<file path="src/rtl/store_data_aligner.sv">
`default_nettype none
// ============================================================================
// Module      : store_data_aligner
// Description : RV32I store aligner. Places SB/SH/SW data on the correct byte
//               lanes of a word-aligned data-memory bus, generates byte
//               enables, and splits word-crossing stores into two beats.
// Revision    : 1.0 - initial release
// ============================================================================
module store_data_aligner #(
   parameter bit ALLOW_MISALIGNED = 1'b1
) (
   input  logic        clk_i,
   input  logic        rst_ni,
   input  logic        req_valid_i,
   output logic        req_ready_o,
   input  logic [31:0] addr_i,
   input  logic [31:0] wdata_i,
   input  logic [2:0]  funct3_i,
   output logic        mem_valid_o,
   input  logic        mem_ready_i,
   output logic [31:0] mem_addr_o,
   output logic [31:0] mem_wdata_o,
   output logic [3:0]  mem_be_o,
   output logic        done_o,
   output logic        err_o
);

   localparam logic [1:0] c_IDLE  = 2'd0;
   localparam logic [1:0] c_BEAT0 = 2'd1;
   localparam logic [1:0] c_BEAT1 = 2'd2;

   localparam logic [2:0] c_F3_SB = 3'b000;
   localparam logic [2:0] c_F3_SH = 3'b001;
   localparam logic [2:0] c_F3_SW = 3'b010;

   logic [1:0]  r_state;
   logic        r_mem_valid;
   logic [31:0] r_mem_addr;
   logic [31:0] r_mem_wdata;
   logic [3:0]  r_mem_be;
   logic        r_done;
   logic        r_err;
   logic        r_split;
   logic [31:0] r_b1_addr;
   logic [31:0] r_b1_wdata;
   logic [3:0]  r_b1_be;

   logic        w_accept;
   logic        w_legal;
   logic [31:0] w_masked;
   logic [3:0]  w_base_be;
   logic [63:0] w_shift_data;
   logic [7:0]  w_shift_be;
   logic        w_split;
   logic [31:0] w_b0_addr;
   logic [31:0] w_b1_addr;

   // Ready only when idle and out of reset, so nothing is accepted mid-store.
   assign req_ready_o = (r_state == c_IDLE) && rst_ni;
   assign w_accept    = req_valid_i && req_ready_o;

   // Size masking and lane shifting of the incoming request.
   always_comb begin
      w_legal   = 1'b1;
      w_masked  = wdata_i;
      w_base_be = 4'b1111;
      case (funct3_i)
         c_F3_SB: begin
            w_masked  = {24'd0, wdata_i[7:0]};
            w_base_be = 4'b0001;
         end
         c_F3_SH: begin
            w_masked  = {16'd0, wdata_i[15:0]};
            w_base_be = 4'b0011;
         end
         c_F3_SW: begin
            w_masked  = wdata_i;
            w_base_be = 4'b1111;
         end
         default: begin
            w_legal   = 1'b0;
            w_masked  = wdata_i;
            w_base_be = 4'b1111;
         end
      endcase
      w_shift_data = {32'd0, w_masked} << {addr_i[1:0], 3'b000};
      w_shift_be   = {4'd0, w_base_be} << addr_i[1:0];
      w_split      = |w_shift_be[7:4];
      w_b0_addr    = {addr_i[31:2], 2'b00};
      w_b1_addr    = w_b0_addr + 32'd4;
   end

   // Store sequencer: accept, issue one or two beats, then signal completion.
   always_ff @(posedge clk_i) begin
      if (!rst_ni) begin
         r_state     <= c_IDLE;
         r_mem_valid <= 1'b0;
         r_mem_addr  <= 32'd0;
         r_mem_wdata <= 32'd0;
         r_mem_be    <= 4'd0;
         r_done      <= 1'b0;
         r_err       <= 1'b0;
         r_split     <= 1'b0;
         r_b1_addr   <= 32'd0;
         r_b1_wdata  <= 32'd0;
         r_b1_be     <= 4'd0;
      end else begin
         r_done <= 1'b0;
         r_err  <= 1'b0;
         case (r_state)
            c_IDLE: begin
               if (w_accept) begin
                  if (!w_legal || (w_split && !ALLOW_MISALIGNED)) begin
                     // Rejected: no bus access, just report.
                     r_err  <= 1'b1;
                     r_done <= 1'b1;
                  end else begin
                     r_state     <= c_BEAT0;
                     r_mem_valid <= 1'b1;
                     r_mem_addr  <= w_b0_addr;
                     r_mem_wdata <= w_shift_data[31:0];
                     r_mem_be    <= w_shift_be[3:0];
                     r_split     <= w_split;
                     r_b1_addr   <= w_b1_addr;
                     r_b1_wdata  <= w_shift_data[63:32];
                     r_b1_be     <= w_shift_be[7:4];
                  end
               end
            end
            c_BEAT0: begin
               if (mem_ready_i) begin
                  if (r_split) begin
                     r_state     <= c_BEAT1;
                     r_mem_addr  <= r_b1_addr;
                     r_mem_wdata <= r_b1_wdata;
                     r_mem_be    <= r_b1_be;
                  end else begin
                     r_state     <= c_IDLE;
                     r_mem_valid <= 1'b0;
                     r_mem_addr  <= 32'd0;
                     r_mem_wdata <= 32'd0;
                     r_mem_be    <= 4'd0;
                     r_done      <= 1'b1;
                  end
               end
            end
            c_BEAT1: begin
               if (mem_ready_i) begin
                  r_state     <= c_IDLE;
                  r_mem_valid <= 1'b0;
                  r_mem_addr  <= 32'd0;
                  r_mem_wdata <= 32'd0;
                  r_mem_be    <= 4'd0;
                  r_done      <= 1'b1;
               end
            end
            default: begin
               r_state     <= c_IDLE;
               r_mem_valid <= 1'b0;
               r_mem_addr  <= 32'd0;
               r_mem_wdata <= 32'd0;
               r_mem_be    <= 4'd0;
            end
         endcase
      end
   end

   assign mem_valid_o = r_mem_valid;
   assign mem_addr_o  = r_mem_addr;
   assign mem_wdata_o = r_mem_wdata;
   assign mem_be_o    = r_mem_be;
   assign done_o      = r_done;
   assign err_o       = r_err;

endmodule
`default_nettype wire

</file>
<file path="config.mk">
export PLATFORM = ihp-sg13g2
export DESIGN_NAME = store_data_aligner
export DESIGN_NICKNAME = d
export VERILOG_FILES = /design/src/rtl/store_data_aligner.sv
export SDC_FILE = /design/constraint.sdc
export NUM_CORES = 1
export LEC_CHECK = 0
export BUFFER_PORTS_ARGS = -buffer_cell sg13g2_buf_2
export CAP_MARGIN = 20
export CORE_UTILIZATION = 50
export DETAILED_ROUTE_END_ITERATION = 7
export HOLD_SLACK_MARGIN = 0.08
export PLACE_DENSITY_LB_ADDON = 0.15
export SLEW_MARGIN = 20
export SYNTH_ARGS = -nofsm -noshare
export SYNTH_HDL_FRONTEND = slang
export SYNTH_SLANG_ARGS = --single-unit
</file>
<file path="constraint.sdc">
create_clock -name clk_i -period 1.25 [get_ports clk_i]
set_input_delay 0.25 -clock clk_i [delete_from_list [all_inputs] [get_ports clk_i]]
set_output_delay 0.25 -clock clk_i [all_outputs]
set_load 0.005 [all_outputs]
</file>
==> reports/results.ini, run 1 <==
[outcome]
outcome=complete, but fails checks
violations=fanout limit

[floorplan]
die_h_um=195.0
die_w_um=195.0
core_um2=24700
ios=143
die_area_um2=38030
num_rows=41
n_tap_cell=0
start_util=0.5184

[pwr]
powerDensity_nw_per_um2=686.3
ir_drop_uv=12140
totalPowerFinal_mw=12.09
internal_power_mw=9.980
switchingPower_mw=2.105
p_sw_frac=0.1742
clkPwrFrac=0.440
seqPwrFrac=0.483
power_leakage_nw=560.4
combPwrFrac=0.077

[global_route]
grt_use_total=0.1057
antenna_found_initial=0
grt_max_degree=17
overflow=0
grt_first_pass_wirelength_um=46970
grt_pass1_vias=7067

[logic_synthesis]
synth_ff_type=dfrbpq_1
ys_seq_area_frac=0.4899
muxShareOfSynthArea=0.05386
syn_inst=794
synth_comb_area_leader=compound AO/OA/AOI/OAI gates
synth_compound_area_frac=0.1810
synth.most_common_cell=dfrbpq_1
synth_top_area_share=0.4899
ys_types=33
synth_warnings=1
syn_avg_cell_area_um2=16.12
ys_ff_latch=128
synth_simple_gate_area_frac=0.1650
yosys-top-cells-area=dfrbpq_1, o21ai_1, nand2_1
yosysTopAreaCell=dfrbpq_1
synth-xor-area-share=0.03062
synth_area_um2=12800
synth_common_cells=dfrbpq_1, nand2_1, o21ai_1

[worst_hold_path]
whs_path_depth=3
hold_path_end=r_b1_wdata[21]
hold_class=in -> reg
hp-start=wdata_i[29]

[worst_setup_path]
arrival_ns=1.45
worstSetupPathType=reg -> reg
cp-end-kind=flip-flop
r2r-start=r_state[0]
regToRegSetupSlack_ns=0.02
critPathLaunchType=flip-flop
cp.required_ns=1.47
r2r_cells=7
worstSetupStartpoint=r_state[0]
critPathMaxFanout=8
r2r-end=mem_addr_o[26]

[final_layout]
nets=1287
finish.utilization=0.7130
drive_gt1_frac=0.2224
fill_cells=1202
area_growth_pct=37.56
finalInstanceArea_um2=17610
diodes=0

[timing]
hold_viol=0
fin_tns_setup_ns=0
setup_viol=0
skew_ns=0.008432
fmax_mhz=815.1
final.period_utilization=0.9814
slew_viol_final=0
drv_fanout=1
layout_min_cycle_time_ns=1.227
rsz0062_at_grt=true
worst_pin_slew_ns=0.3068
slew_headroom=0.8777
setup_slack_ns=0.02323

[clock_network]
clkTransAtPathRegs_ns=0.02
cts_tree=done
root_buffer=buf_8
clkLatencyLatePin_ns=0.37
clockBufferDepth=3
htree_levels=5
postCtsSetupBuffers=0
cts_made_buffers=49
clock_sinks=128

[detailed_routing]
drc_errors=0
routedWlPerCell_um=24.89
drt_iter0_markers=395
vias=6756
first_pass_iters=5
routed_wirelength_um=30220
routed_via_density=5.565
final_antenna_net_count=0

[placement]
postPlaceCellArea_um2=15960
preCtsSetupSlack_ns=-0.1206
gp_congestion=0.5271
port-buffer-count=140
hpwl_um=23840

[flow_run]
cap_violations=0

[layout by cell type (no fill, tap or decap), types with 21 or more instances in the layout]
master / netlist / layout
dfrbpq_1: 128 / 126
buf_8: 8 / 51
a21oi_1: 71 / 70
nor2_1: 38 / 38
nand2_1: 103 / 103
tiehi: 1 / 128
o21ai_1: 95 / 95
xor2_1: 21 / 21
buf_2: 17 / 175
buf_1: 43 / 110
mux2_1: 38 / 38
inv_1: 41 / 41
a22oi_1: 41 / 41
nor3_1: 22 / 21
[layer usage]
layer,routed length (µm),vias to the layer above,global-route usage
Metal2,14770,3016,0.2487
Metal3,14580,167,0.1808
Metal4,866,0,0
Metal5,0,-,0
Metal1,-,3573,-
[cells by family after synthesis]
logic type      Yosys count
other cells               2
simple gates            248
compound gates          233
buf+inv                 118
xor+xnor                 27
flops                   128
mux                      38
[how the worst max path moves through the flow]
stage                                  to  slack [ns]  cells after the start
after floorplan            mem_addr_o[15]        0.01                      9
after global placement      r_b1_addr[30]       -0.10                      7
after detailed placement  mem_wdata_o[24]       -0.12                      9
after CTS                   r_b1_addr[11]       0.007                      7
after global routing       mem_wdata_o[8]       -0.03                      8
final                      mem_addr_o[26]        0.02                      7
[power groups by stage]
stage	clock, mW	sequential (mW)	combinational (mW)
after floorplan	0	5.86	0.476
after global placement	0	5.87	0.880
after detailed placement	0	5.88	0.891
after CTS	5.36	5.84	0.910
after global routing	5.57	5.85	1.02
final	5.32	5.84	0.926
[stage by stage]
step / cells / hold slack, ns
CTS: 1213 / 0.08165
finish: 1214 / 0.1010
floorplan: 922 / 0.2743
global placement: 1158 / 0.2844
detailed placement: 1159 / 0.2883
global route: 1214 / 0.08015
[critical path: stages (launching register included)]
cell	delay (ns)
dfrbpq_2	0.20
nor2_2	0.06
and4_2	0.22
or2_1	0.12
buf_8	0.11
buf_8	0.09
mux2_1	0.16
o21ai_1	0.12
[sequential cells by signal, summed over array words and instances (netlist names)]
register     count
done_o           1
err_o            1
mem_addr_o      30
mem_be_o         4
mem_valid_o      1
mem_wdata_o     32
r_b1_addr       30
r_b1_be          3
r_b1_wdata      24
r_state          2
[cell type report]
class                           instances  area, µm²  share of cell area
Inverter                               42      234.1             0.01329
Sequential cell                       128       6274              0.3563
Tie cell                              130      943.5             0.05358
Timing Repair Buffer                  319       3117              0.1770
Clock buffer                           49       1504             0.08541
Multi-Input combinational cell        546       5538              0.3144
[timing repair]
action | 4_1_cts | 5_1_grt
gates resized for setup | 3 | 15
gates cloned | 0 | 0
endpoints found under the hold margin | 6 | 1
setup endpoints to repair | 3 | 59
hold buffers | 6 | 1
Power figures use the tool's default switching activity.
==> inputs of run 2 (changes only) <==
--- a/config.mk
+++ b/config.mk
@@ -5,6 +5,7 @@
 export SDC_FILE = /design/constraint.sdc
 export NUM_CORES = 1
 export LEC_CHECK = 0
+export ABC_AREA = 1
 export BUFFER_PORTS_ARGS = -buffer_cell sg13g2_buf_2
 export CAP_MARGIN = 20
 export CORE_UTILIZATION = 50
==> run 2 against run 1 <==
The run ends with fanout limit, setup timing unresolved. Total power is 13% higher. Setup slack worse by 0.35 ns. Critical path type is now in -> reg. Clock power is 0.9% higher. Wire length is 0.54% lower. Utilization is 5.8 points higher. Die area is 6.2% lower. Highest routed layer unchanged. Worst hold slack worse by 0.0074 ns. Largest cell class unchanged. Flip-flop and latch count stayed put. Sequential share of layout area is 0.48 points lower.
==> reports/results.ini, run 2 <==
[detailed_routing]
first_pass_iters=5  ; unchanged
routedWlPerCell_um=24.80  ; -0.38%
vias=6795  ; +0.58%
drt_iter0_markers=478  ; +21%
final_antenna_net_count=0  ; unchanged
routed_via_density=5.606  ; +0.74%
routed_wirelength_um=30050  ; -0.54%
drc_errors=0  ; unchanged

[clock_network]
clkLatencyLatePin_ns=0.37  ; about the same
clkTransAtPathRegs_ns=0.03  ; about the same
cts_made_buffers=49  ; unchanged
htree_levels=5  ; unchanged
ctsHoldBuffers=0  ; -6
cts_tree=done
clockBufferDepth=3  ; unchanged
clock_sinks=128  ; unchanged
root_buffer=buf_8

[outcome]
outcome=complete, but fails checks
violations=fanout limit, setup timing

[timing]
rsz0062_at_grt=true
hold_viol=0  ; unchanged
fmax_mhz=633.9  ; -22%
final.period_utilization=1.262  ; +0.2805
slew_headroom=0.8617  ; -0.01595
worst_pin_slew_ns=0.3468  ; +0.04000 ns
layout_min_cycle_time_ns=1.577  ; +0.3507 ns
skew_ns=0.009433  ; +0.001001 ns
setup_viol=18  ; +18
drv_fanout=1  ; unchanged
fin_tns_setup_ns=-3.617  ; -3.617 ns
slew_viol_final=0  ; unchanged
setup_slack_ns=-0.3275  ; -0.3507 ns

[worst_hold_path]
hold_class=in -> reg

[final_layout]
finalNonFillerCells=1212  ; -0.16%
largest_reg_flops=32  ; unchanged
nets=1285  ; -0.16%
finalInstanceArea_um2=17850  ; +1.3%
layout_common_cells=buf_2, buf_1, tiehi
fill_cells=998  ; -17%
final_common_cell=buf_2
diodes=0  ; unchanged
area_growth_pct=50.79
drive_gt1_frac=0.2805  ; +0.05812

[global_route]
overflow=0  ; unchanged
grt_pass1_vias=6883  ; -2.6%
grt_use_total=0.1086  ; +0.002878
antenna_found_initial=0  ; unchanged
grt_max_degree=17  ; unchanged
grt_first_pass_wirelength_um=44760  ; -4.7%

[logic_synthesis]
synth_area_um2=11840  ; -7.6%
yosysTopAreaCell=dfrbpq_1
syn_avg_cell_area_um2=15.57  ; -3.4%
ys_ff_latch=128  ; unchanged
syn_inst=760  ; -4.3%
ys_types=26  ; -21%
synth_common_cells=a21oi_1, dfrbpq_1, o21ai_1
synth.most_common_cell=a21oi_1
synth_warnings=1  ; unchanged
ys_seq_area_frac=0.5299  ; +0.04007
synth_top_area_share=0.5299  ; +0.04007
synth_ff_type=dfrbpq_1
yosys-top-cells-area=dfrbpq_1, a21oi_1, o21ai_1

[worst_setup_path]
critPathMaxFanout=2  ; -6
cp-end-kind=flip-flop
worstSetupPathType=in -> reg
arrival_ns=1.81  ; +0.36 ns
cp.required_ns=1.48  ; about the same
critPathLaunchType=input pin

[floorplan]
core_um2=23150  ; -6.3%
die_area_um2=35660  ; -6.2%
die_w_um=188.9  ; -3.2%
n_tap_cell=0  ; unchanged
ios=143  ; unchanged
start_util=0.5112  ; -0.007159
die_h_um=188.9  ; -3.2%
num_rows=40  ; -2.4%

[pwr]
power_leakage_nw=477.8  ; -15%
ir_drop_uv=8789  ; -28%
powerDensity_nw_per_um2=767.5  ; +12%

[placement]
port-buffer-count=140  ; unchanged
placed_cells=1132  ; -2.3%
hpwl_um=22130  ; -7.2%
postPlaceCellArea_um2=15210  ; -4.7%
gp_congestion=0.5373  ; +1.9%

[flow_run]
cap_violations=0  ; unchanged

## run 2: changes by cell type after synthesis, sizes merged, moves of 12 or more
cell	delta
a21oi	+57
a22oi	+23
and2	-19
buf	-20
inv	+12
mux2	-38
nand2	-15
nand3	+24
nand4	-15
xor2	-19
## run 2: cell families (layout without fill, tap and decap cells)
family,count (synthesis),in the layout,synth area share
and+or+nand+nor,203,203,0.1414
AOI/OAI and AO/OA,298,298,0.2436
buffers and inverters,110,434,0.06057
xor gates and xnor gates,19,19,0.02331
other,2,130,0.001227
DFF,128,128,0.5299
## run 2: per-stage QoR
step,total power [mW],setup slack [ns],utilization,hold slack (ns)
floorplan,7.064,-0.6091,-,0.2790
global placement,7.890,-0.5976,0.6568,0.2904
detailed placement,7.911,-0.6619,0.6568,0.2914
CTS,13.29,-0.2251,0.7363,0.08524
global route,14.12,-0.4417,0.7708,0.08949
finish,13.70,-0.3275,0.7708,0.09363
## run 2: critical path, cell delays in order
cell and delay, ns:
buf_2 0.07, inv_2 0.03, nor3_2 0.11, nand4_1 0.12, buf_2 0.10, nor3_2 0.10
buf_1 0.10, buf_1 0.07, buf_1 0.07, buf_1 0.07, buf_1 0.06, buf_1 0.06
buf_1 0.08, buf_2 0.09, buf_8 0.07, and2_2 0.11, a21oi_2 0.06, nand2b_1 0.10
a21oi_1 0.10
## run 2: final cells by class
type | count | area, µm² | share of cell area
clock buffer | 49 | 1504 | 0.08428
inverter | 54 | 332.0 | 0.01861
multi-input combinational | 520 | 5147 | 0.2884
sequential | 128 | 6272 | 0.3515
tie | 130 | 943.5 | 0.05287
timing repair buffer | 331 | 3647 | 0.2044
## run 2: path summary, 6_finish.rpt
check | startpoint | endpoint | slack, ns | cells past startpoint
max reg2reg | r_state[1] | mem_wdata_o[30] | 0.02 | 14
min | wdata_i[28] | r_b1_wdata[20] | 0.09 | 3
min reg2reg | r_b1_addr[6] | mem_addr_o[6] | 0.30 | 2
max | addr_i[5] | r_b1_addr[13] | -0.33 | 19
## run 2: metal layers
metal	part of all wire	wire [µm]	track usage	vias to the layer above
Metal1	-	-	-	3542
Metal4	0.040	1196	0.001252	0
Metal3	0.43	13030	0.1718	205
Metal2	0.53	15830	0.2725	3048
Metal5	0	0	0	-
## run 2: power by group
part,internal [mW],switching (mW),total [mW]
Sequential,6.12,0.151,6.27
Combinational,1.06,0.999,2.06
Clock,3.79,1.58,5.37
Total,11.0,2.73,13.7
## run 2: timing repair
item                       4_1_cts  5_1_grt
pin swaps                        6       21
setup endpoints to repair       36      106
hold endpoints to repair         0        0
gates resized for setup         19      105
setup buffers                   30       21
==> inputs of run 3 (changes only) <==
--- a/config.mk
+++ b/config.mk
@@ -12,6 +12,7 @@
 export DETAILED_ROUTE_END_ITERATION = 7
 export HOLD_SLACK_MARGIN = 0.08
 export PLACE_DENSITY_LB_ADDON = 0.15
+export REMOVE_ABC_BUFFERS = 1
 export SLEW_MARGIN = 20
 export SYNTH_ARGS = -nofsm -noshare
 export SYNTH_HDL_FRONTEND = slang
==> run 3 against run 2 <==
The flow still finishes with violations (fanout limit, setup timing). Wire length is 6.3% higher. Clock skew is 0.0041 ns lower. Utilization rose by 2.6 points. Total power is 0.26% higher. Sequential power barely moved. Largest cell class unchanged. Largest power group unchanged.
==> reports/results.ini, run 3 (synthesis results as in run 2) <==
[clock_network]
cts_made_buffers=49  ; unchanged
clkLatencyLatePin_ns=0.37  ; about the same
clock_sinks=128  ; unchanged
htree_levels=5  ; unchanged
cts_tree=done
clkTransAtPathRegs_ns=0.02  ; about the same
clockBufferDepth=3  ; unchanged
root_buffer=buf_8

[flow_run]
cap_violations=0  ; unchanged

[global_route]
use_metal4=0.003381  ; +0.002129
grt_use_total=0.1132  ; +0.004618
gr-usage-metal2=0.2945  ; +0.02204
overflow=0  ; unchanged
antenna_found_initial=0  ; unchanged
gr-usage-metal3=0.1695  ; -0.002307
grt_max_degree=17  ; unchanged
busiest_layer=Metal2
grt_pass1_vias=7079  ; +2.8%
grt_first_pass_wirelength_um=46760  ; +4.5%

[timing]
fmax_mhz=636.9  ; +0.46%
drv_fanout=1  ; unchanged
slew_viol_final=0  ; unchanged
setup_viol=35  ; +17
final.period_utilization=1.256  ; -0.005798
layout_min_cycle_time_ns=1.570  ; -0.007248 ns
setup_slack_ns=-0.3202  ; +0.007248 ns
worst_pin_slew_ns=0.2710  ; -0.07578 ns
rsz0062_at_grt=true
slew_headroom=0.8919  ; +0.03022
hold_viol=0  ; unchanged
fin_tns_setup_ns=-3.695  ; -0.07775 ns
skew_ns=0.005365  ; -0.004069 ns

[placement]
gp_congestion=0.5501  ; +2.4%
placed_cells=1140  ; +0.71%
port-buffer-count=140  ; unchanged
hpwl_um=22260  ; +0.57%

[worst_setup_path]
r2r-start=r_state[1]
critPathLaunchType=input pin
regToRegSetupSlack_ns=-0.03  ; -0.05 ns
r2r-end=mem_addr_o[31]
cp-end-kind=flip-flop
cp.required_ns=1.48  ; about the same
r2r_cells=15  ; +1
critPathMaxFanout=4  ; +2
worstSetupPathType=in -> reg
arrival_ns=1.80  ; about the same

[pwr]
powerDensity_nw_per_um2=744.5  ; -3.0%
power_leakage_nw=466.8  ; -2.3%
ir_drop_uv=10240  ; +16%
totalPowerFinal_mw=13.73  ; +0.26%

[outcome]
outcome=complete, but fails checks
violations=fanout limit, setup timing

[detailed_routing]
drc_errors=0  ; unchanged
final_antenna_net_count=0  ; unchanged
routed_wirelength_um=31940  ; +6.3%
routedWlPerCell_um=25.95  ; +4.6%
vias=7118  ; +4.8%
first_pass_iters=5  ; unchanged
routed_via_density=5.782  ; +3.1%
drt_iter0_markers=551  ; +15%

[final_layout]
drive_gt1_frac=0.3079  ; +0.02735
area_growth_pct=55.86
largest_reg_flops=32  ; unchanged
finish.utilization=0.7968  ; +0.02594
fill_cells=911  ; -8.7%
final_common_cell=buf_2
finalNonFillerCells=1231  ; +1.6%
diodes=0  ; unchanged
layout_common_cells=buf_2, dfrbpq_1, tiehi
nets=1304  ; +1.5%

[floorplan]
die_area_um2=35660  ; unchanged
num_rows=40  ; unchanged
n_tap_cell=0  ; unchanged
die_w_um=188.9  ; unchanged
die_h_um=188.9  ; unchanged
core_um2=23150  ; unchanged
start_util=0.5112  ; unchanged
ios=143  ; unchanged

[worst_hold_path]
whs_path_depth=3  ; unchanged
hp-start=wdata_i[25]
hold_class=in -> reg
hold_path_end=r_b1_wdata[17]

[run 3: worst max-delay path by stage]
stage | from | end | slack, ns | depth (start not counted)
after floorplan | rst_ni | mem_addr_o[29] | -5.00 | 12
after global placement | addr_i[5] | r_b1_addr[30] | -0.51 | 13
after detailed placement | addr_i[5] | r_b1_addr[30] | -0.56 | 13
after CTS | addr_i[2] | r_b1_addr[25] | -0.15 | 14
after global routing | addr_i[2] | r_b1_addr[25] | -0.43 | 14
final | addr_i[2] | r_b1_addr[25] | -0.32 | 14
[run 3: timing repair]
item / CTS / global route
pin swaps: 10 / 33
hold endpoints to repair: 4 / 0
hold buffers: 4 / 0
setup endpoints to repair: 119 / 114
setup buffers: 31 / 18
gates resized for setup: 53 / 146
[run 3: report_power, final]
part / internal (mW) / total (mW) / switching [mW]
Clock: 3.79 / 5.31 / 1.52
Sequential: 6.12 / 6.26 / 0.145
Combinational: 1.12 / 2.16 / 1.04
Total: 11.0 / 13.7 / 2.71
[run 3: area by class of cell]
cell class / instances / area (µm²) / share of cell area
repair buffers: 350 / 4195 / 0.2274
inverters: 54 / 323.0 / 0.01751
tie cells: 130 / 943.5 / 0.05115
multi-input cells: 520 / 5211 / 0.2825
clock buffers: 49 / 1504 / 0.08154
flip-flops and latches: 128 / 6271 / 0.3399
[run 3: layer usage]
layer | vias to the layer above | wire length [µm] | share of wire
Metal2 | 3213 | 17000 | 0.53
Metal1 | 3591 | - | -
Metal3 | 301 | 13120 | 0.41
Metal5 | - | 73 | 0.0023
Metal4 | 13 | 1750 | 0.055
[run 3: critical path, cell delays in order]
cell and delay, ns:
buf_16 0.05, nand2_2 0.05, nor3_2 0.12, nand4_1 0.16
buf_4 0.12, nor3_2 0.10, nand4_1 0.15, nor3_2 0.16
buf_1 0.11, nand3_1 0.09, inv_1 0.07, nand3_1 0.14
xnor2_1 0.14, a21oi_1 0.08
[run 3: per-stage QoR]
stage          hold WS [ns]  area (µm²)  worst slack, ns
2_1_floorplan        0.2801       12340           -5.002
3_3_place_gp         0.2867       15240          -0.5068
3_5_place_dp         0.2884       15250          -0.5636
4_1_cts             0.08342       17310          -0.1528
5_1_grt             0.09029       18450          -0.4344
6_report            0.09758       18450          -0.3202
